This run uses the ASAP7 PDK with modified .lib files. The gates' delay, capacitance and power values were changed, so the results differ from those of the original ASAP7. The other PDK files (.lef, .gds, wire RC) are unchanged.

==> src/rtl/run_link_pkg.sv <==
// Shared definitions for the run-detect serial link.
// Both the transmitter (run_burst_tx) and the receiving run detector import
// this package so they agree on field widths and the minimum gap.
package run_link_pkg;
  localparam int LEN_W_DEF   = 8;
  localparam int GAP_MIN_DEF = 1;

  typedef enum logic [1:0] {
    IDLE = 2'd0,
    RUN  = 2'd1,
    GAP  = 2'd2
  } run_tx_state_t;
endpackage

==> src/rtl/run_len_counter.sv <==
// Loadable down-counter used to time RUN and GAP phases.
// Ports:
//   clk, reset : clock, synchronous active-low reset (count clears to 0)
//   load/value : load 'value' this cycle (has priority over dec)
//   dec        : decrement; saturates at 0, never wraps
//   last       : count == 1, i.e. this is the final cycle of the phase
module run_len_counter #(
  parameter int LEN_W = 8
) (
  input  logic             clk,
  input  logic             reset,
  input  logic             load,
  input  logic [LEN_W-1:0] value,
  input  logic             dec,
  output logic             last
);
  logic [LEN_W-1:0] cnt_q, cnt_d;

  always_comb begin
    cnt_d = cnt_q;
    if (load)                  cnt_d = value;
    else if (dec && cnt_q != '0) cnt_d = cnt_q - 1'b1;
  end

  always_ff @(posedge clk) begin
    if (!reset) cnt_q <= '0;
    else        cnt_q <= cnt_d;
  end

  assign last = (cnt_q == LEN_W'(1));
endmodule

==> src/rtl/run_burst_tx.sv <==
// Transmit end of the run-detect link. Each accepted {run_len, gap_len}
// command drives out_signal high for run_len cycles, then low for
// max(gap_len, GAP_MIN) cycles. A new command may be taken on the last gap
// cycle so bursts can be chained with no idle cycle in between.
// Ports:
//   clk, reset             : clock, synchronous active-low reset
//   cmd_valid/cmd_ready    : command handshake
//   cmd_run_len/gap_len    : command fields, sampled only on accept
//   out_signal             : registered serial line
//   busy                   : high in RUN or GAP
//   run_done               : pulse on the last gap cycle of each command
module run_burst_tx
  import run_link_pkg::*;
#(
  parameter int LEN_W   = LEN_W_DEF,
  parameter int GAP_MIN = GAP_MIN_DEF
) (
  input  logic             clk,
  input  logic             reset,
  input  logic             cmd_valid,
  output logic             cmd_ready,
  input  logic [LEN_W-1:0] cmd_run_len,
  input  logic [LEN_W-1:0] cmd_gap_len,
  output logic             out_signal,
  output logic             busy,
  output logic             run_done
);
  run_tx_state_t    state_q, state_d;
  logic [LEN_W-1:0] gap_q, gap_d;
  logic             out_q, out_d;
  logic             cnt_load, cnt_dec, cnt_last;
  logic [LEN_W-1:0] cnt_val;
  logic [LEN_W-1:0] eff_gap;
  logic             accept;

  localparam logic [LEN_W-1:0] GAP_MIN_V = LEN_W'(GAP_MIN);

  assign eff_gap = (cmd_gap_len < GAP_MIN_V) ? GAP_MIN_V : cmd_gap_len;

  run_len_counter #(.LEN_W(LEN_W)) u_cnt (
    .clk   (clk),
    .reset (reset),
    .load  (cnt_load),
    .value (cnt_val),
    .dec   (cnt_dec),
    .last  (cnt_last)
  );

  always_comb begin
    state_d  = state_q;
    gap_d    = gap_q;
    cnt_load = 1'b0;
    cnt_val  = '0;
    cnt_dec  = 1'b0;
    // Ready in IDLE or on the final gap cycle; held low while in reset.
    cmd_ready = reset && ((state_q == IDLE) || (state_q == GAP && cnt_last));
    accept    = cmd_valid && cmd_ready;

    case (state_q)
      IDLE: ;
      RUN: begin
        if (cnt_last) begin
          state_d  = GAP;
          cnt_load = 1'b1;
          cnt_val  = gap_q;
        end else begin
          cnt_dec = 1'b1;
        end
      end
      GAP: begin
        if (cnt_last) state_d = IDLE;
        else          cnt_dec = 1'b1;
      end
      default: state_d = IDLE;
    endcase

    // An accept overrides the phase logic above; a zero run goes straight to GAP.
    if (accept) begin
      gap_d    = eff_gap;
      cnt_load = 1'b1;
      if (cmd_run_len != '0) begin
        state_d = RUN;
        cnt_val = cmd_run_len;
      end else begin
        state_d = GAP;
        cnt_val = eff_gap;
      end
    end

    out_d = (state_d == RUN);
  end

  always_ff @(posedge clk) begin
    if (!reset) begin
      state_q <= IDLE;
      gap_q   <= '0;
      out_q   <= 1'b0;
    end else begin
      state_q <= state_d;
      gap_q   <= gap_d;
      out_q   <= out_d;
    end
  end

  assign out_signal = out_q;
  assign busy       = reset && (state_q != IDLE);
  assign run_done   = reset && (state_q == GAP) && cnt_last;
endmodule

==> config.mk <==
export PLATFORM = asap7
export DESIGN_NAME = run_burst_tx
export DESIGN_NICKNAME = d
export VERILOG_FILES = /design/src/rtl/run_link_pkg.sv /design/src/rtl/run_len_counter.sv /design/src/rtl/run_burst_tx.sv
export SDC_FILE = /design/constraint.sdc
export NUM_CORES = 1
export LEC_CHECK = 0
export ABC_AREA = 1
export BUFFER_PORTS_ARGS = -buffer_cell BUFx2_ASAP7_75t_R
export CAP_MARGIN = 20
export CORE_MARGIN = 2
export CORE_UTILIZATION = 64
export CORNER = TC
export CTS_BUF_LIST = BUFx4_ASAP7_75t_R BUFx8_ASAP7_75t_R
export DETAILED_ROUTE_END_ITERATION = 16
export PLACE_DENSITY = 0.89
export SYNTH_ARGS = -nofsm -noshare
export SYNTH_HDL_FRONTEND = slang
export SYNTH_HIERARCHICAL = 1
export SYNTH_MINIMUM_KEEP_SIZE = 0
export SYNTH_SLANG_ARGS = --single-unit
export TC_NLDM_LIB_FILES = /design/modified/asap7sc7p5t_AO_RVT_TT_nldm_211120.lib /design/modified/asap7sc7p5t_INVBUF_RVT_TT_nldm_220122.lib /design/modified/asap7sc7p5t_OA_RVT_TT_nldm_211120.lib /design/modified/asap7sc7p5t_SIMPLE_RVT_TT_nldm_211120.lib /design/modified/asap7sc7p5t_SEQ_RVT_TT_nldm_220123.lib
==> constraint.sdc <==
# times in ps, capacitances in fF
create_clock -name clk -period 710 [get_ports clk]
set_clock_uncertainty 10 [all_clocks]
set_input_delay 106.5 -clock clk [delete_from_list [all_inputs] [get_ports clk]]
set_output_delay 106.5 -clock clk [all_outputs]
set_load 1 [all_outputs]
==> asap7_excerpts/config.mk <==
# Some lines of asap7/config.mk
# The design's config.mk overrides what is set with ?=.
export DONT_USE_CELLS          = *x1p*_ASAP7* *xp*_ASAP7*
export DONT_USE_CELLS          += SDF* ICG*
export MIN_ROUTING_LAYER       ?= M2
export MIN_CLK_ROUTING_LAYER   ?= M4
export MAX_ROUTING_LAYER       ?= M7
==> asap7_excerpts/tech.lef <==
# Some lines of asap7/lef/asap7_tech_1x_201209.lef
LAYER M1
  TYPE ROUTING ;
  DIRECTION VERTICAL ;
  PITCH 0.036 ;
  WIDTH 0.018 ;
END M1
LAYER M2
  TYPE ROUTING ;
  DIRECTION HORIZONTAL ;
  WIDTH 0.018 ;
  PITCH 0.045 0.036 ;
END M2
LAYER M3
  TYPE ROUTING ;
  DIRECTION VERTICAL ;
  PITCH 0.036 ;
  WIDTH 0.018 ;
END M3
LAYER M4
  TYPE ROUTING ;
  DIRECTION HORIZONTAL ;
  PITCH 0.048 ;
  WIDTH 0.024 ;
END M4
LAYER M5
  TYPE ROUTING ;
  DIRECTION VERTICAL ;
  PITCH 0.048 ;
  WIDTH 0.024 ;
END M5
LAYER M6
  TYPE ROUTING ;
  DIRECTION HORIZONTAL ;
  PITCH 0.064 ;
  WIDTH 0.032 ;
END M6
LAYER M7
  TYPE ROUTING ;
  DIRECTION VERTICAL ;
  PITCH 0.064 ;
  WIDTH 0.032 ;
  TYPE ROUTING ;
  DIRECTION VERTICAL ;
END M7
# Some lines of asap7/lef/asap7sc7p5t_28_R_1x_220121a.lef
SITE asap7sc7p5t
  CLASS CORE ;
  SIZE 0.054 BY 0.270 ;
END asap7sc7p5t
==> asap7_excerpts/setRC.tcl <==
# Some lines of asap7/setRC.tcl
# kohm/um and fF/um, for estimates until the routed wires are extracted.
set_layer_rc -layer M2 -resistance 4.62311E-02 -capacitance 1.84542E-01
set_layer_rc -layer M3 -resistance 3.63251E-02 -capacitance 1.53955E-01
set_layer_rc -layer M4 -resistance 2.03083E-02 -capacitance 1.89434E-01
set_layer_rc -layer M5 -resistance 1.93005E-02 -capacitance 1.71593E-01
set_layer_rc -layer M6 -resistance 1.18619E-02 -capacitance 1.76146E-01
set_layer_rc -layer M7 -resistance 1.25311E-02 -capacitance 1.47030E-01
set_wire_rc -signal -resistance 3.23151E-02 -capacitance 1.73323E-01
set_wire_rc -clock -resistance 5.13971E-02 -capacitance 1.44549E-01
==> asap7_excerpts/modified/cells.lib <==
/* Modified .lib (not the original ASAP7 values) */
/* An excerpt, not the whole library; the values are the modified ones that the flow read. Cells:
   for some kinds of gate, the type with the most instances after synthesis of the first run. It
   also covers part of the worst setup path after synthesis of the first run. Some of that path's
   arcs have their delay table, with only the index points near the path's slews and loads. Where
   several tables fit an arc's edges, the slowest sets its delay; tables that set no delay on this
   path are left out. The other tables are samples, cut to their first index points. All files have
   the units and conditions of the first. Everything else is left out. */
/* /design/modified/asap7sc7p5t_AO_RVT_TT_nldm_211120.lib (modified) */
library (asap7sc7p5t_AO_RVT_TT_nldm_211120) {
  delay_model : table_lookup;
  capacitive_load_unit (1,ff);
  leakage_power_unit : "1pW";
  time_unit : "1ps";
  voltage_unit : "1V";
  nom_voltage : 0.7;
  lu_table_template (delay_template_7x7_x1) {
    variable_1 : input_net_transition;
    variable_2 : total_output_net_capacitance;
  }
  power_lut_template (power_template_7x7_x1) {
    variable_1 : input_transition_time;
    variable_2 : total_output_net_capacitance;
  }
  cell (AO21x1_ASAP7_75t_R) {
    area : 0.08748;
    pin (Y) {
      direction : output;
      function : "(A1 * A2) + (B)";
      timing () {
        related_pin : "B";
        timing_sense : positive_unate;
        timing_type : combinational;
        when : "(!A1 * A2)";
        cell_rise (delay_template_7x7_x1) {
          index_1 ("20, 40, 80, 160");
          index_2 ("0.72, 1.44, 2.88");
          values ( \
            "15.7105, 18.3456, 23.3302", \
            "19.2352, 21.9121, 26.9503", \
            "24.0215, 26.765, 31.7705", \
            "30.2209, 33.1351, 38.2295" \
          );
        }
      }
    }
    pin (A1) {
      direction : input;
      capacitance : 0.45594;
      rise_capacitance : 0.45594;
      fall_capacitance : 0.448933;
    }
    pin (A2) {
      direction : input;
      capacitance : 0.467416;
      rise_capacitance : 0.467416;
      fall_capacitance : 0.46708;
    }
    pin (B) {
      direction : input;
      capacitance : 0.468004;
      rise_capacitance : 0.462898;
      fall_capacitance : 0.468004;
    }
  }
  cell (AOI21x1_ASAP7_75t_R) {
    area : 0.11664;
    leakage_power () {
      value : 123.15;
    }
    pin (Y) {
      direction : output;
      function : "(!A1 * !B) + (!A2 * !B)";
      internal_power () {
        related_pin : "B";
        when : "(!A1 * !A2)";
        rise_power (power_template_7x7_x1) {
          index_1 ("5, 10, 20");
          index_2 ("0.36, 0.72, 1.44");
          values ( \
            "0.253657, 0.257604, 0.26242", \
            "0.247912, 0.252821, 0.257262", \
            "0.24765, 0.247589, 0.24913" \
          );
        }
      }
    }
    pin (A1) {
      direction : input;
      capacitance : 0.912266;
      rise_capacitance : 0.901041;
      fall_capacitance : 0.912266;
    }
    pin (A2) {
      direction : input;
      capacitance : 0.789897;
      rise_capacitance : 0.789897;
      fall_capacitance : 0.789221;
    }
    pin (B) {
      direction : input;
      capacitance : 0.930183;
      rise_capacitance : 0.930183;
      fall_capacitance : 0.928568;
    }
  }
}
/* /design/modified/asap7sc7p5t_INVBUF_RVT_TT_nldm_220122.lib (modified) */
library (asap7sc7p5t_INVBUF_RVT_TT_nldm_211120) {
  lu_table_template (delay_template_7x7_x1) {
    variable_1 : input_net_transition;
    variable_2 : total_output_net_capacitance;
  }
  cell (BUFx2_ASAP7_75t_R) {
    area : 0.0729;
    pin (Y) {
      direction : output;
      function : "A";
      timing () {
        related_pin : "A";
        timing_sense : positive_unate;
        timing_type : combinational;
        cell_rise (delay_template_7x7_x1) {
          index_1 ("10, 20, 40");
          index_2 ("5.76, 11.52");
          values ( \
            "23.5561, 33.1074", \
            "26.1741, 35.7231", \
            "30.812, 40.4018" \
          );
        }
      }
    }
    pin (A) {
      direction : input;
      capacitance : 0.368653;
      rise_capacitance : 0.368653;
      fall_capacitance : 0.368619;
    }
  }
  cell (BUFx6f_ASAP7_75t_R) {
    area : 0.1458;
    leakage_power () {
      value : 527.961;
    }
    pin (Y) {
      direction : output;
      function : "A";
    }
    pin (A) {
      direction : input;
      capacitance : 0.82998;
      rise_capacitance : 0.829166;
      fall_capacitance : 0.82998;
    }
  }
  cell (INVx1_ASAP7_75t_R) {
    area : 0.04374;
    leakage_power () {
      value : 64.9717;
    }
    pin (Y) {
      direction : output;
      function : "!A";
      timing () {
        related_pin : "A";
        timing_sense : negative_unate;
        timing_type : combinational;
        cell_rise (delay_template_7x7_x1) {
          index_1 ("20, 40, 80");
          index_2 ("0.72, 1.44, 2.88");
          values ( \
            "9.85422, 12.9783, 17.9899", \
            "13.3364, 17.5938, 24.0007", \
            "17.9212, 23.9048, 32.9296" \
          );
        }
      }
    }
    pin (A) {
      direction : input;
      capacitance : 0.526939;
      rise_capacitance : 0.526939;
      fall_capacitance : 0.5267;
    }
  }
}
/* /design/modified/asap7sc7p5t_OA_RVT_TT_nldm_211120.lib (modified) */
library (asap7sc7p5t_OA_RVT_TT_nldm_211120) {
  lu_table_template (delay_template_7x7_x1) {
    variable_1 : input_net_transition;
    variable_2 : total_output_net_capacitance;
  }
  cell (OAI21x1_ASAP7_75t_R) {
    area : 0.11664;
    leakage_power () {
      value : 233.942;
    }
    pin (Y) {
      direction : output;
      function : "(!A1 * !A2) + (!B)";
      timing () {
        related_pin : "A1";
        timing_sense : negative_unate;
        timing_type : combinational;
        cell_rise (delay_template_7x7_x1) {
          index_1 ("5, 10");
          index_2 ("0.72, 1.44, 2.88");
          values ( \
            "9.40176, 11.9951, 17.1419", \
            "10.7822, 13.4016, 18.5808" \
          );
        }
      }
    }
    pin (A1) {
      direction : input;
      capacitance : 1.00116;
      rise_capacitance : 1.00116;
      fall_capacitance : 0.987345;
    }
    pin (A2) {
      direction : input;
      capacitance : 0.857247;
      rise_capacitance : 0.857247;
      fall_capacitance : 0.85718;
    }
    pin (B) {
      direction : input;
      capacitance : 1.12562;
      rise_capacitance : 1.1237;
      fall_capacitance : 1.12562;
    }
  }
}
/* /design/modified/asap7sc7p5t_SIMPLE_RVT_TT_nldm_211120.lib (modified) */
library (asap7sc7p5t_SIMPLE_RVT_TT_nldm_211120) {
  lu_table_template (delay_template_7x7_x1) {
    variable_1 : input_net_transition;
    variable_2 : total_output_net_capacitance;
  }
  power_lut_template (power_template_7x7_x1) {
    variable_1 : input_transition_time;
    variable_2 : total_output_net_capacitance;
  }
  cell (AND2x2_ASAP7_75t_R) {
    area : 0.08748;
    pin (Y) {
      direction : output;
      function : "(A * B)";
      timing () {
        related_pin : "A";
        timing_sense : positive_unate;
        timing_type : combinational;
        cell_rise (delay_template_7x7_x1) {
          index_1 ("20, 40");
          index_2 ("1.44, 2.88, 5.76");
          values ( \
            "37.0813, 42.843, 52.9141", \
            "43.2138, 49.0718, 59.2941" \
          );
        }
      }
    }
    pin (A) {
      direction : input;
      capacitance : 0.473659;
      rise_capacitance : 0.473659;
      fall_capacitance : 0.460701;
    }
    pin (B) {
      direction : input;
      capacitance : 0.515796;
      rise_capacitance : 0.515504;
      fall_capacitance : 0.515796;
    }
  }
  cell (AND4x1_ASAP7_75t_R) {
    area : 0.10206;
    leakage_power () {
      value : 164.909;
    }
    pin (Y) {
      direction : output;
      function : "(A * B * C * D)";
    }
    pin (A) {
      direction : input;
      capacitance : 0.582728;
      rise_capacitance : 0.581594;
      fall_capacitance : 0.582728;
    }
    pin (B) {
      direction : input;
      capacitance : 0.541471;
      rise_capacitance : 0.541471;
      fall_capacitance : 0.530346;
    }
    pin (C) {
      direction : input;
      capacitance : 0.538318;
      rise_capacitance : 0.538318;
      fall_capacitance : 0.525368;
    }
    pin (D) {
      direction : input;
      capacitance : 0.556423;
      rise_capacitance : 0.556423;
      fall_capacitance : 0.543706;
    }
  }
  cell (NAND2x1_ASAP7_75t_R) {
    area : 0.08748;
    leakage_power () {
      value : 165.136;
    }
    pin (Y) {
      direction : output;
      function : "(!A) + (!B)";
    }
    pin (A) {
      direction : input;
      capacitance : 0.910968;
      rise_capacitance : 0.910968;
      fall_capacitance : 0.877653;
    }
    pin (B) {
      direction : input;
      capacitance : 0.911105;
      rise_capacitance : 0.909736;
      fall_capacitance : 0.911105;
    }
  }
  cell (NAND2x2_ASAP7_75t_R) {
    area : 0.1458;
    pin (Y) {
      direction : output;
      function : "(!A) + (!B)";
      timing () {
        related_pin : "B";
        timing_sense : negative_unate;
        timing_type : combinational;
        cell_fall (delay_template_7x7_x1) {
          index_1 ("40, 80");
          index_2 ("1.44, 2.88");
          values ( \
            "17.7368, 23.2102", \
            "22.015, 29.326" \
          );
        }
      }
    }
    pin (A) {
      direction : input;
      capacitance : 1.76829;
      rise_capacitance : 1.76829;
      fall_capacitance : 1.69974;
    }
    pin (B) {
      direction : input;
      capacitance : 1.87636;
      rise_capacitance : 1.87509;
      fall_capacitance : 1.87636;
    }
  }
  cell (NOR2x1_ASAP7_75t_R) {
    area : 0.08748;
    leakage_power () {
      value : 82.0628;
    }
    pin (Y) {
      direction : output;
      function : "(!A * !B)";
      timing () {
        related_pin : "A";
        timing_sense : negative_unate;
        timing_type : combinational;
        cell_rise (delay_template_7x7_x1) {
          index_1 ("10, 20");
          index_2 ("5.76, 11.52");
          values ( \
            "27.1572, 46.8783", \
            "29.6454, 49.4052" \
          );
        }
      }
      internal_power () {
        related_pin : "B";
        rise_power (power_template_7x7_x1) {
          index_1 ("5, 10");
          index_2 ("0.72, 1.44, 2.88");
          values ( \
            "0.25317, 0.258132, 0.261697", \
            "0.245144, 0.252778, 0.254896" \
          );
        }
      }
    }
    pin (A) {
      direction : input;
      capacitance : 1.00136;
      rise_capacitance : 0.963743;
      fall_capacitance : 1.00136;
    }
    pin (B) {
      direction : input;
      capacitance : 1.01718;
      rise_capacitance : 1.01718;
      fall_capacitance : 1.01471;
    }
  }
  cell (XOR2x2_ASAP7_75t_R) {
    area : 0.16038;
    leakage_power () {
      value : 303.905;
    }
    pin (Y) {
      direction : output;
      function : "(A * !B) + (!A * B)";
      timing () {
        related_pin : "A";
        timing_sense : positive_unate;
        timing_type : combinational;
        when : "!B";
        cell_rise (delay_template_7x7_x1) {
          index_1 ("5, 10, 20");
          index_2 ("1.44, 2.88, 5.76");
          values ( \
            "26.6529, 31.1731, 38.92", \
            "28.0487, 32.5658, 40.3126", \
            "30.6367, 35.1327, 42.8525" \
          );
        }
      }
    }
    pin (A) {
      direction : input;
      capacitance : 0.828753;
      rise_capacitance : 0.755232;
      fall_capacitance : 0.828753;
    }
    pin (B) {
      direction : input;
      capacitance : 0.874828;
      rise_capacitance : 0.874828;
      fall_capacitance : 0.867903;
    }
  }
}
/* /design/modified/asap7sc7p5t_SEQ_RVT_TT_nldm_220123.lib (modified) */
library (asap7sc7p5t_SEQ_RVT_TT_nldm_220123) {
  lu_table_template (delay_template_7x7) {
    variable_1 : input_net_transition;
    variable_2 : total_output_net_capacitance;
  }
  power_lut_template (passive_power_template_7x1) {
    variable_1 : input_transition_time;
  }
  cell (DFFHQNx1_ASAP7_75t_R) {
    area : 0.2916;
    leakage_power () {
      value : 337.713;
    }
    pin (QN) {
      direction : output;
      function : "IQN";
      timing () {
        related_pin : "CLK";
        timing_sense : non_unate;
        timing_type : rising_edge;
        cell_rise (delay_template_7x7) {
          index_1 ("5, 10");
          index_2 ("2.88, 5.76");
          values ( \
            "59.6949, 73.0025", \
            "61.4278, 74.7336" \
          );
        }
      }
    }
    pin (CLK) {
      direction : input;
      capacitance : 0.498473;
      rise_capacitance : 0.49819;
      fall_capacitance : 0.498473;
      internal_power () {
        when : "(!D * !QN)";
        fall_power (passive_power_template_7x1) {
          index_1 ("5, 10");
          values ( \
            "0.608267, 0.604629" \
          );
        }
      }
    }
    pin (D) {
      direction : input;
      capacitance : 0.586763;
      rise_capacitance : 0.586763;
      fall_capacitance : 0.583491;
    }
    ff (IQN,IQNN) {
      clocked_on : "CLK";
      next_state : "!D";
    }
  }
}
# results with the modified .lib
Use of the excerpt's cells after synthesis of the first run.
Instances and area: INVx1 (number 42, area 1.837 um^2); AOI21x1 (number 31, area 3.616 um^2); NOR2x1 (number 28, area 2.449 um^2); DFFHQNx1 (number 18, area 5.249 um^2); OAI21x1 (number 13, area 1.516 um^2); NAND2x1 (number 6, area 0.525 um^2); NAND2x2 (number 5, area 0.729 um^2); BUFx6f (number 4, area 0.583 um^2); AO21x1 (number 3, area 0.262 um^2); BUFx2 (number 3, area 0.219 um^2); AND4x1 (number 2, area 0.204 um^2); AND2x2 (number 2, area 0.175 um^2); XOR2x2 (number 1, area 0.160 um^2); types not in the excerpt (11) (number 34, area 4.622 um^2); total (number 192, area 22.147 um^2).

Slew, load and delay along the worst setup path after synthesis of the first run. OpenSTA, ideal clock, no wires.

Path kind: reg-to-reg. Launch clock arrival: 0.0 ps.

Arcs: DFFHQNx1 (pins CLK->QN, edge in and out rise->rise, input transition 0.0 ps, load 3.52 fF, cell delay 60.9 ps); NAND2x2 (pins B->Y, edge in and out rise->fall, input transition 42.4 ps, load 2.54 fF, cell delay 22.3 ps); INVx1 (pins A->Y, edge in and out fall->rise, input transition 26.0 ps, load 1.91 fF, cell delay 16.1 ps); AND4x1 (pins B->Y, edge in and out rise->rise, input transition 19.6 ps, load 3.05 fF, cell delay 68.8 ps); INVx1 (pins A->Y, edge in and out rise->fall, input transition 54.8 ps, load 1.00 fF, cell delay 14.3 ps); NOR2x1 (pins A->Y, edge in and out fall->rise, input transition 16.0 ps, load 8.66 fF, cell delay 38.6 ps); AO21x1 (pins B->Y, edge in and out rise->rise, input transition 68.5 ps, load 2.76 fF, cell delay 30.0 ps); BUFx2 (pins A->Y, edge in and out rise->rise, input transition 24.0 ps, load 8.50 fF, cell delay 31.7 ps); AND2x2 (pins A->Y, edge in and out rise->rise, input transition 33.9 ps, load 0.93 fF, cell delay 39.3 ps); AOI21x1 (pins B->Y, edge in and out rise->fall, input transition 16.3 ps, load 0.79 fF, cell delay 8.6 ps); AOI21x1 (pins A2->Y, edge in and out fall->rise, input transition 16.5 ps, load 0.59 fF, cell delay 10.8 ps).

Data arrival time: 341.3 ps. Required time: 679.2 ps. Setup slack: 337.9 ps.

# results with the modified .lib
==> impl_metrics.csv, run 1 <==
group,metric,value,unit
outcome,outcome,"complete, no violations",
routing,drt_wl_total,415,µm
timing,rsz0062_at_grt,"false",
clock_tree,cts_buffers,3,
floorplan,die_width,9.882,µm
synthesis,ys_types,24,
synthesis,synth_warnings,33,
power,leakage,24.50,nW
place,dp_cells,245,
timing,fin_tns_setup,0,ps
setup_path,r2r_cells,9,
floorplan,die_area,97.65,µm²
power,ir_worst_vdd,0.002185,V
clock_tree,clock_path_buffers,2,
grt,grt_max_degree,27,
synthesis,synth_comb_area_leader,"compound AO/OA/AOI/OAI gates",
timing,worst_slew_pin_slew,103.6,ps
synthesis,avgSynthCellArea,0.1153,µm²
place,dp_hpwl,341.6,µm
synthesis,synth_xor_area_frac,0.007242,
timing,timing.hold.ws,50.38,ps
timing,hold_viol_final,0,
routing,route.detailed.drc,0,
routing,first_iter_violations,12,
clock_tree,path_clk_slew,18,ps
power,powerDensity,4015,mW/mm²
clock_tree,cts_tree,"done",
layout,areaGrowthSynthToFinish,8.032,%
floorplan,initial_core_util,0.6760,
floorplan,fp.coreArea,32.76,µm²
grt,grt_pass1_vias,1490,
layout,diodes,0,
layout,nets,227,
timing,fin_crit,440.3,ps
synthesis,synthCells,192,
setup_path,crit_path_start_kind,"flip-flop",
timing,slew_violations,0,
setup_path,crit_type,"flip-flop to flip-flop",
grt,track_usage,0.05292,
place,gp_congestion,0.5214,
clock_tree,htreeDepth,1,
min_path,hold_depth,1,
timing,clock.fmax,2271,MHz
layout,fillCellCount,161,
layout,stdcell_count,248,
routing,dr_total_vias,1581,
clock_tree,cts_sinks,18,
synthesis,yosys.area_share.adder,0,
synthesis,netlist_area,22.15,µm²
job,maxCapViolations,0,
synthesis,syn_nets,211,
setup_path,required,732,ps
timing,relSlewSlack,0.6761,
timing,timing.final.crit_share,0.6202,
synthesis,synth-seq-area-share,0.2370,
clock_tree,ctsHoldBuffers,0,
setup_path,crit_path_end_kind,"flip-flop",
clock_tree,cts_root_buf,"BUFx4",
layout,final_area,23.93,µm²
setup_path,worstPathMaxFanout,12,
synthesis,synthSimpleGateAreaFrac,0.2251,
floorplan,io_pins,23,
min_path,hold_path.class,"flip-flop to flip-flop",
timing,setup_viol,0,
clock_tree,post_cts_resized,0,
grt,grt_pass1_wl,682,µm
synthesis,ys_ff_latch,18,
setup_path,crit_start,"u_cnt/cnt_q[4]",
place,port_buffers,22,
place,placed_area,23.62,µm²
grt,grt-ovfl-total,0,
routing,ant_nets,0,
floorplan,rows,21,
layout,final_core_util,0.7303,
floorplan,chipHeight,9.882,µm
clock_tree,clk_latency,42,ps
setup_path,worstPathArrival,462,ps
clock_tree,post-cts-setup-buffer-count,0,
routing,dr.pass1.iters,2,
synthesis,synth_compound_area_frac,0.3792,
min_path,min_from,"u_cnt/cnt_q[5]",
setup_path,worstReg2RegStart,"u_cnt/cnt_q[4]",
layout,drive_above_1_share,0.2379,
routing,avgRoutedWirePerCell,1.673,µm
routing,vias_per_cell,6.375,
==> cell usage in the layout, fill, tap and decap left out, drive strengths merged <==
cell    count
AO21        3
BUF        25
XOR2        1
DFFHQN     18
AND2        2
AND4        2
AOI22      12
OA21       10
NOR2       30
NAND2      11
NOR3        3
OAI21      13
INV        44
AO31        1
AOI21      31
==> worst paths after layout <==
kind	to	slack, ps
worst min register to register	u_cnt/cnt_q[5]	50
worst min-delay path	u_cnt/cnt_q[5]	50
worst max-delay path	u_cnt/cnt_q[4]	270
worst max register to register	u_cnt/cnt_q[4]	270
==> state kept, by name, summed over array words and instances (netlist names) <==
register and cells:
gap_q 8, u_cnt/cnt_q 8, state_q 2
==> final cells by class <==
| type | instances | area [µm²] | area share |
|---|---|---|---|
| clock buffers | 3 | 0.3062 | 0.01280 |
| inverters | 44 | 1.997 | 0.08349 |
| multi-input cells | 119 | 13.54 | 0.5661 |
| flip-flops and latches | 18 | 5.249 | 0.2194 |
| well taps | 42 | 1.225 | 0.05119 |
| repair buffers | 22 | 1.604 | 0.06703 |
==> report_power, final <==
group / internal [mW] / total [mW] / switching (mW)
sequential: 0.0368 / 0.0408 / 0.00394
combinational: 0.0150 / 0.0383 / 0.0233
clock: 0.00796 / 0.0170 / 0.00905
==> per-layer routing <==
metal | up-vias | wire, µm | global-route usage | part of all wire
M1 | 638 | - | - | -
M2 | 826 | 141 | 0.1062 | 0.34
M3 | 96 | 212 | 0.1136 | 0.51
M4 | 21 | 36 | 0.01475 | 0.087
M5 | 0 | 24 | 0.02084 | 0.058
M6 | 0 | 0 | 0 | 0
M7 | - | 0 | 0 | 0
==> synthesized netlist by cell type, drive strengths merged <==
cell | number | share of area
AND4 | 2 | 0.0092
BUF | 11 | 0.061
OAI21 | 13 | 0.068
AO31 | 1 | 0.011
XOR2 | 1 | 0.0072
NAND2 | 11 | 0.057
AO21 | 3 | 0.012
AOI21 | 31 | 0.16
AOI22 | 12 | 0.079
OA21 | 10 | 0.046
AND2 | 2 | 0.0079
INV | 44 | 0.090
NOR2 | 30 | 0.12
NOR3 | 3 | 0.028
DFFHQN | 18 | 0.24
==> metrics by stage <==
| stage | setup slack, ps | total power, mW |
|---|---|---|
| 2_1_floorplan | 337.9 | 0.07726 |
| 3_3_place_gp | 284.9 | 0.07873 |
| 3_5_place_dp | 270.6 | 0.07964 |
| 4_1_cts | 275.1 | 0.09596 |
| 5_1_grt | 256.6 | 0.09905 |
| 6_report | 269.7 | 0.09606 |
==> worst max-delay path, stage by stage, from the launching register on <==
cell	delay [ps]
DFFHQNx1	73
NAND2x2	25
INVx1	19
AND4x1	74
INVx1	15
NOR2x1	43
AO21x1	63
INVx1	40
AND2x2	54
AOI21x1	10
==> cell families (layout without fill, tap and decap cells) <==
kind of cell / after synthesis / count (layout)
compound gates: 70 / 70
buf+inv: 55 / 69
simple gates: 48 / 48
flops: 18 / 18
xor+xnor: 1 / 1
No activity file was read; power rests on OpenSTA's default activity.
==> run 2, diff against run 1 <==
--- a/config.mk
+++ b/config.mk
@@ -9,11 +9,11 @@
 export BUFFER_PORTS_ARGS = -buffer_cell BUFx2_ASAP7_75t_R
 export CAP_MARGIN = 20
 export CORE_MARGIN = 2
-export CORE_UTILIZATION = 64
+export CORE_UTILIZATION = 60
 export CORNER = TC
 export CTS_BUF_LIST = BUFx4_ASAP7_75t_R BUFx8_ASAP7_75t_R
 export DETAILED_ROUTE_END_ITERATION = 16
-export PLACE_DENSITY = 0.89
+export PLACE_DENSITY = 0.84
 export SYNTH_ARGS = -nofsm -noshare
 export SYNTH_HDL_FRONTEND = slang
 export SYNTH_HIERARCHICAL = 1
==> constraint.sdc (replaced) <==
# times in ps, capacitances in fF
create_clock -name clk -period 450 [get_ports clk]
set_clock_uncertainty 10 [all_clocks]
set_input_delay 67.5 -clock clk [delete_from_list [all_inputs] [get_ports clk]]
set_output_delay 67.5 -clock clk [all_outputs]
set_load 1 [all_outputs]
# results with the modified .lib
==> run 2 against run 1 <==
Against the previous run:
- critical path depth shrank 3
- total power grew 61%
- cell area grew 2.1%
- worst setup slack lost 200 ps
- first-iteration DRC count grew 75%
- critical endpoint is now cmd_ready
- cell count grew 1.6%
- non-clock buffer count grew 3
- global-route usage shrank 0.059 points
- clock power grew 71%
==> impl_metrics.csv, run 2 (synthesis gave the netlist of run 1 again) <==
group,metric,value,unit
layout,stdcell_count,252,
clock_tree,cts_root_buf,"BUFx4",
floorplan,die_width,10.08,µm
setup_path,crit_start,"u_cnt/cnt_q[4]",
routing,first_iter_violations,21,
layout,final_core_util,0.7186,
power,p_clk_frac,0.188,
setup_path,cp_cell_sequence,"NAND2x2 > INVx1 > AND4x1 > NOR2x1 > NOR2x1 > BUFx2",
power,powerDensity,6321,mW/mm²
power,p_int,95.51,µW
setup_path,r2r_cells,10,
setup_path,crit_type,"flip-flop to output pin",
place,gp_congestion,0.5111,
floorplan,chipHeight,10.08,µm
timing,fin_crit,384.9,ps
clock_tree,path_clk_slew,19,ps
routing,avgRoutedWirePerCell,1.631,µm
layout,reg.largest.list,"gap_q: 8 flops, u_cnt/cnt_q: 8 flops, state_q: 2 flops",
layout,drive_above_1_share,0.2524,
power,ir_worst_vdd,0.001795,V
grt,grt_max_degree,26,
setup_path,worstReg2RegStart,"u_cnt/cnt_q[4]",
layout,final_cell_mix,"INVx1, AOI21x1, NOR2x1, BUFx2, DFFHQNx1",
timing,fin_tns_setup,0,ps
layout,nets,230,
routing,vias_per_cell,6.298,
power,p_seq_frac,0.416,
timing,hold_viol_final,0,
setup_path,reg2reg_slack,65,ps
clock_tree,post-cts-setup-buffer-count,0,
setup_path,crit_end,"cmd_ready",
power,sw_frac_of_total,0.3811,
layout,diodes,0,
routing,dr.pass1.iters,2,
setup_path,crit_top_cell,"NOR2x1",
floorplan,rows,21,
routing,ant_nets,0,
floorplan,initial_core_util,0.6517,
routing,route.detailed.drc,0,
job,maxCapViolations,0,
layout,areaGrowthSynthToFinish,10.27,%
grt,grt_pass1_vias,1532,
floorplan,fp.coreArea,33.99,µm²
place,port_buffers,22,
place,dp_cells,248,
place,dp_hpwl,344.2,µm
setup_path,cpPeakStageDelay,73,ps
clock_tree,htreeDepth,1,
timing,worst_slew_pin_slew,81.82,ps
outcome,outcome,"complete, no violations",
grt,grt_pass1_wl,693,µm
floorplan,io_pins,23,
clock_tree,cts_buffers,3,
clock_tree,ctsHoldBuffers,0,
min_path,hold_path.class,"input port to flip-flop",
grt,grt-ovfl-total,0,
floorplan,die_area,101.5,µm²
setup_path,crit_path_end_kind,"output pin",
routing,drt_wl_total,411,µm
clock_tree,cts_tree,"done",
timing,setup_viol,0,
clock_tree,clock_path_buffers,2,
clock_tree,post_cts_resized,0,
timing,relSlewSlack,0.7443,
timing,timing.final.crit_share,0.8554,
clock_tree,clk_latency,42,ps
power,combPwrFrac,0.396,
setup_path,crit_path_start_kind,"flip-flop",
setup_path,worstPathArrival,307,ps
layout,fillCellCount,181,
setup_path,required,373,ps
grt,track_usage,0.05233,
clock_tree,cts_sinks,18,
setup_path,timing.rr.end,"u_cnt/cnt_q[4]",
timing,slew_violations,0,
power,leakage,25.77,nW
setup_path,worstPathMaxFanout,4,
timing,timing.hold.ws,35.01,ps
power,p_sw,58.83,µW
timing,rsz0062_at_grt,"false",
layout,final_common_cell,"INVx1",
setup_path,cp_slowest_cell,"AND4x1",
timing,clock.fmax,2598,MHz
routing,dr_total_vias,1587,
## run 2: changes by cell type in the layout (fill, tap and decap cells not counted)
cell and change:
BUFx6f +3, INVx2 +1
## run 2: worst min-delay path by stage
| stage | start | endpoint | cells past startpoint |
|---|---|---|---|
| after floorplan | u_cnt/cnt_q[5] | u_cnt/cnt_q[5] | 1 |
| after global placement | u_cnt/cnt_q[5] | u_cnt/cnt_q[5] | 1 |
| after detailed placement | u_cnt/cnt_q[5] | u_cnt/cnt_q[5] | 1 |
| after CTS | cmd_valid | gap_q[0] | 4 |
| after global routing | cmd_valid | gap_q[0] | 4 |
| final | cmd_valid | gap_q[0] | 4 |
## run 2: cell type report
cell class / instances / area [µm²] / area share
Clock inverter: 1 / 0.05832 / 0.002388
Multi-Input combinational cell: 119 / 13.54 / 0.5546
Sequential cell: 18 / 5.249 / 0.2149
Timing Repair Buffer: 25 / 2.041 / 0.08358
Tap cell: 42 / 1.225 / 0.05015
Clock buffer: 3 / 0.3062 / 0.01254
Inverter: 44 / 1.997 / 0.08179
## run 2: layer usage
layer	global-route usage	wire length, µm	vias up	part of all wire
M1	-	-	645	-
M2	0.1108	143	841	0.35
M3	0.1031	199	79	0.48
M4	0.01529	35	22	0.085
M5	0.02565	32	0	0.078
M6	0	0	0	0
M7	0	0	-	0
## run 2: stage by stage
stage	setup WS, ps	total power, mW	instance area [µm²]
detailed placement	63.87	0.1267	24.06
global route	51.43	0.1596	24.42
finish	65.09	0.1544	24.42
floorplan	77.89	0.1219	22.15
global placement	73.88	0.1256	24.06
CTS	65.01	0.1545	24.42
## run 2: worst max-delay path, delay by kind of cell (launching register included)
| kind | cells | cell delay [ps] |
|---|---|---|
| simple gates | 4 | 154 |
| flops | 1 | 72 |
| buf+inv | 2 | 37 |
## run 2: power by group through the flow
stage	Combinational [mW]	Clock (mW)	Sequential (mW)
2_1_floorplan	0.0595	0	0.0624
3_3_place_gp	0.0597	0	0.0659
6_report	0.0611	0.0291	0.0642
3_5_place_dp	0.0606	0	0.0660
5_1_grt	0.0643	0.0309	0.0645
4_1_cts	0.0611	0.0291	0.0642
==> run 3, diff against run 2 <==
--- a/config.mk
+++ b/config.mk
@@ -9,11 +9,11 @@
 export BUFFER_PORTS_ARGS = -buffer_cell BUFx2_ASAP7_75t_R
 export CAP_MARGIN = 20
 export CORE_MARGIN = 2
-export CORE_UTILIZATION = 60
+export CORE_UTILIZATION = 45
 export CORNER = TC
 export CTS_BUF_LIST = BUFx4_ASAP7_75t_R BUFx8_ASAP7_75t_R
 export DETAILED_ROUTE_END_ITERATION = 16
-export PLACE_DENSITY = 0.84
+export PLACE_DENSITY = 0.66
 export SYNTH_ARGS = -nofsm -noshare
 export SYNTH_HDL_FRONTEND = slang
 export SYNTH_HIERARCHICAL = 1
# results with the modified .lib
==> run 3 against run 2 <==
Against the previous run:
- cell area grew 0.96%
- sequential power is essentially flat
- largest cell class unchanged
- critical path type unchanged
- via count shrank 5.5%
==> impl_metrics.csv, run 3 (synthesis gave the netlist of run 1 again) <==
group,metric,value,unit
power,sw_frac_of_total,0.3765,
setup_path,worstPathArrival,311,ps
outcome,outcome,"complete, no violations",
power,p_int,95.50,µW
setup_path,required,373,ps
clock_tree,path_clk_slew,19,ps
power,ir_worst_vdd,0.001336,V
routing,first_iter_violations,32,
clock_tree,cts_sinks,18,
layout,drive_above_1_share,0.2524,
layout,final_common_cell,"INVx1",
setup_path,reg2reg_slack,65,ps
clock_tree,clock_path_buffers,2,
min_path,hold_path.class,"input port to flip-flop",
timing,worst_slew_pin_slew,81.45,ps
layout,areaGrowthSynthToFinish,11.32,%
setup_path,crit_path_start_kind,"flip-flop",
timing,relSlewSlack,0.7455,
floorplan,io_pins,23,
power,p_seq_frac,0.418,
clock_tree,cts_tree,"done",
power,p_sw,57.68,µW
floorplan,initial_core_util,0.4747,
place,dp_cells,256,
routing,avgRoutedWirePerCell,1.485,µm
layout,final_cell_mix,"INVx1, AOI21x1, NOR2x1, BUFx2, DFFHQNx1",
place,gp_congestion,0.5401,
layout,fillCellCount,290,
grt,grt_pass1_vias,1496,
place,dp_hpwl,322,µm
setup_path,crit_path_end_kind,"output pin",
grt,grt_pass1_wl,659,µm
timing,timing.final.crit_share,0.8627,
routing,drt_wl_total,386,µm
power,leakage,25.77,nW
timing,rsz0062_at_grt,"false",
power,combPwrFrac,0.393,
clock_tree,htreeDepth,1,
layout,reg.largest.list,"gap_q: 8 flops, u_cnt/cnt_q: 8 flops, state_q: 2 flops",
routing,dr_total_vias,1500,
routing,wl_m3,178,µm
clock_tree,cts_root_buf,"BUFx4",
routing,dr.pass1.iters,2,
floorplan,rows,25,
routing,vias_per_cell,5.769,
floorplan,fp.coreArea,46.66,µm²
floorplan,die_area,121.3,µm²
layout,stdcell_count,260,
power,powerDensity,6214,mW/mm²
routing,ant_nets,0,
timing,slew_violations,0,
routing,wl_m2,160,µm
timing,fin_crit,388.2,ps
setup_path,crit_type,"flip-flop to output pin",
clock_tree,clk_latency,42,ps
clock_tree,ctsHoldBuffers,0,
timing,clock.fmax,2576,MHz
setup_path,worstPathMaxFanout,5,
timing,fin_tns_setup,0,ps
floorplan,die_width,11.02,µm
grt,grt_max_degree,26,
timing,hold_viol_final,0,
layout,nets,230,
routing,route.detailed.drc,0,
grt,grt-ovfl-total,0,
place,port_buffers,22,
floorplan,chipHeight,11.02,µm
clock_tree,post_cts_resized,0,
routing,dr_wl_m4,34,µm
clock_tree,post-cts-setup-buffer-count,0,
job,maxCapViolations,0,
power,p_clk_frac,0.189,
timing,setup_viol,0,
layout,diodes,0,
grt,track_usage,0.04074,
clock_tree,cts_buffers,3,
==> run 3: path summary, 6_finish.rpt <==
| kind | cells after the start | from | endpoint |
|---|---|---|---|
| worst max-delay path | 5 | u_cnt/cnt_q[2] | run_done |
| worst min-delay path | 4 | cmd_valid | gap_q[0] |
| worst max register to register | 9 | u_cnt/cnt_q[2] | u_cnt/cnt_q[4] |
| worst min register to register | 1 | u_cnt/cnt_q[5] | u_cnt/cnt_q[5] |
==> run 3: power groups by stage <==
| stage | combinational [mW] | sequential, mW | clock (mW) |
|---|---|---|---|
| 6_report | 0.0601 | 0.0641 | 0.0290 |
| 4_1_cts | 0.0603 | 0.0641 | 0.0292 |
| 3_3_place_gp | 0.0602 | 0.0659 | 0 |
| 2_1_floorplan | 0.0595 | 0.0624 | 0 |
| 5_1_grt | 0.0639 | 0.0644 | 0.0308 |
| 3_5_place_dp | 0.0600 | 0.0660 | 0 |
==> run 3: critical path: stages, from the launching register on <==
cell      delay (ps)
DFFHQNx1          76
INVx1             22
NOR2x1            16
AND4x1            75
AND4x1            61
BUFx2             19
==> run 3: metrics by stage <==
| stage | hold WS, ps | total power, mW | area, µm² | util | setup WS (ps) |
|---|---|---|---|---|---|
| after global routing | 37.37 | 0.1591 | 24.65 | 0.5284 | 51.95 |
| after CTS | 36.92 | 0.1536 | 24.65 | 0.5284 | 61.62 |
| after global placement | 48.01 | 0.1261 | 24.29 | 0.5206 | 68.68 |
| after detailed placement | 48.63 | 0.1260 | 24.29 | 0.5206 | 64.65 |
| after floorplan | 45.38 | 0.1219 | 22.15 | - | 77.89 |
| final | 36.94 | 0.1532 | 24.65 | 0.5284 | 61.77 |
==> run 3: cell type report <==
class / instances / area, µm² / area share
multi-input cells: 119 / 13.54 / 0.5494
repair buffers: 25 / 2.041 / 0.08279
clock inverters: 1 / 0.05832 / 0.002365
clock buffers: 3 / 0.3062 / 0.01242
flip-flops and latches: 18 / 5.249 / 0.2129
well taps: 50 / 1.458 / 0.05914
inverters: 44 / 1.997 / 0.08102
==> run 3: layer usage <==
layer | GRT usage | vias up | share of wire
M2 | 0.08540 | 784 | 0.41
M1 | - | 645 | -
M5 | 0.01180 | 0 | 0.036
M4 | 0.02001 | 12 | 0.088
M6 | 0 | 0 | 0
M7 | 0 | - | 0
M3 | 0.08018 | 59 | 0.46
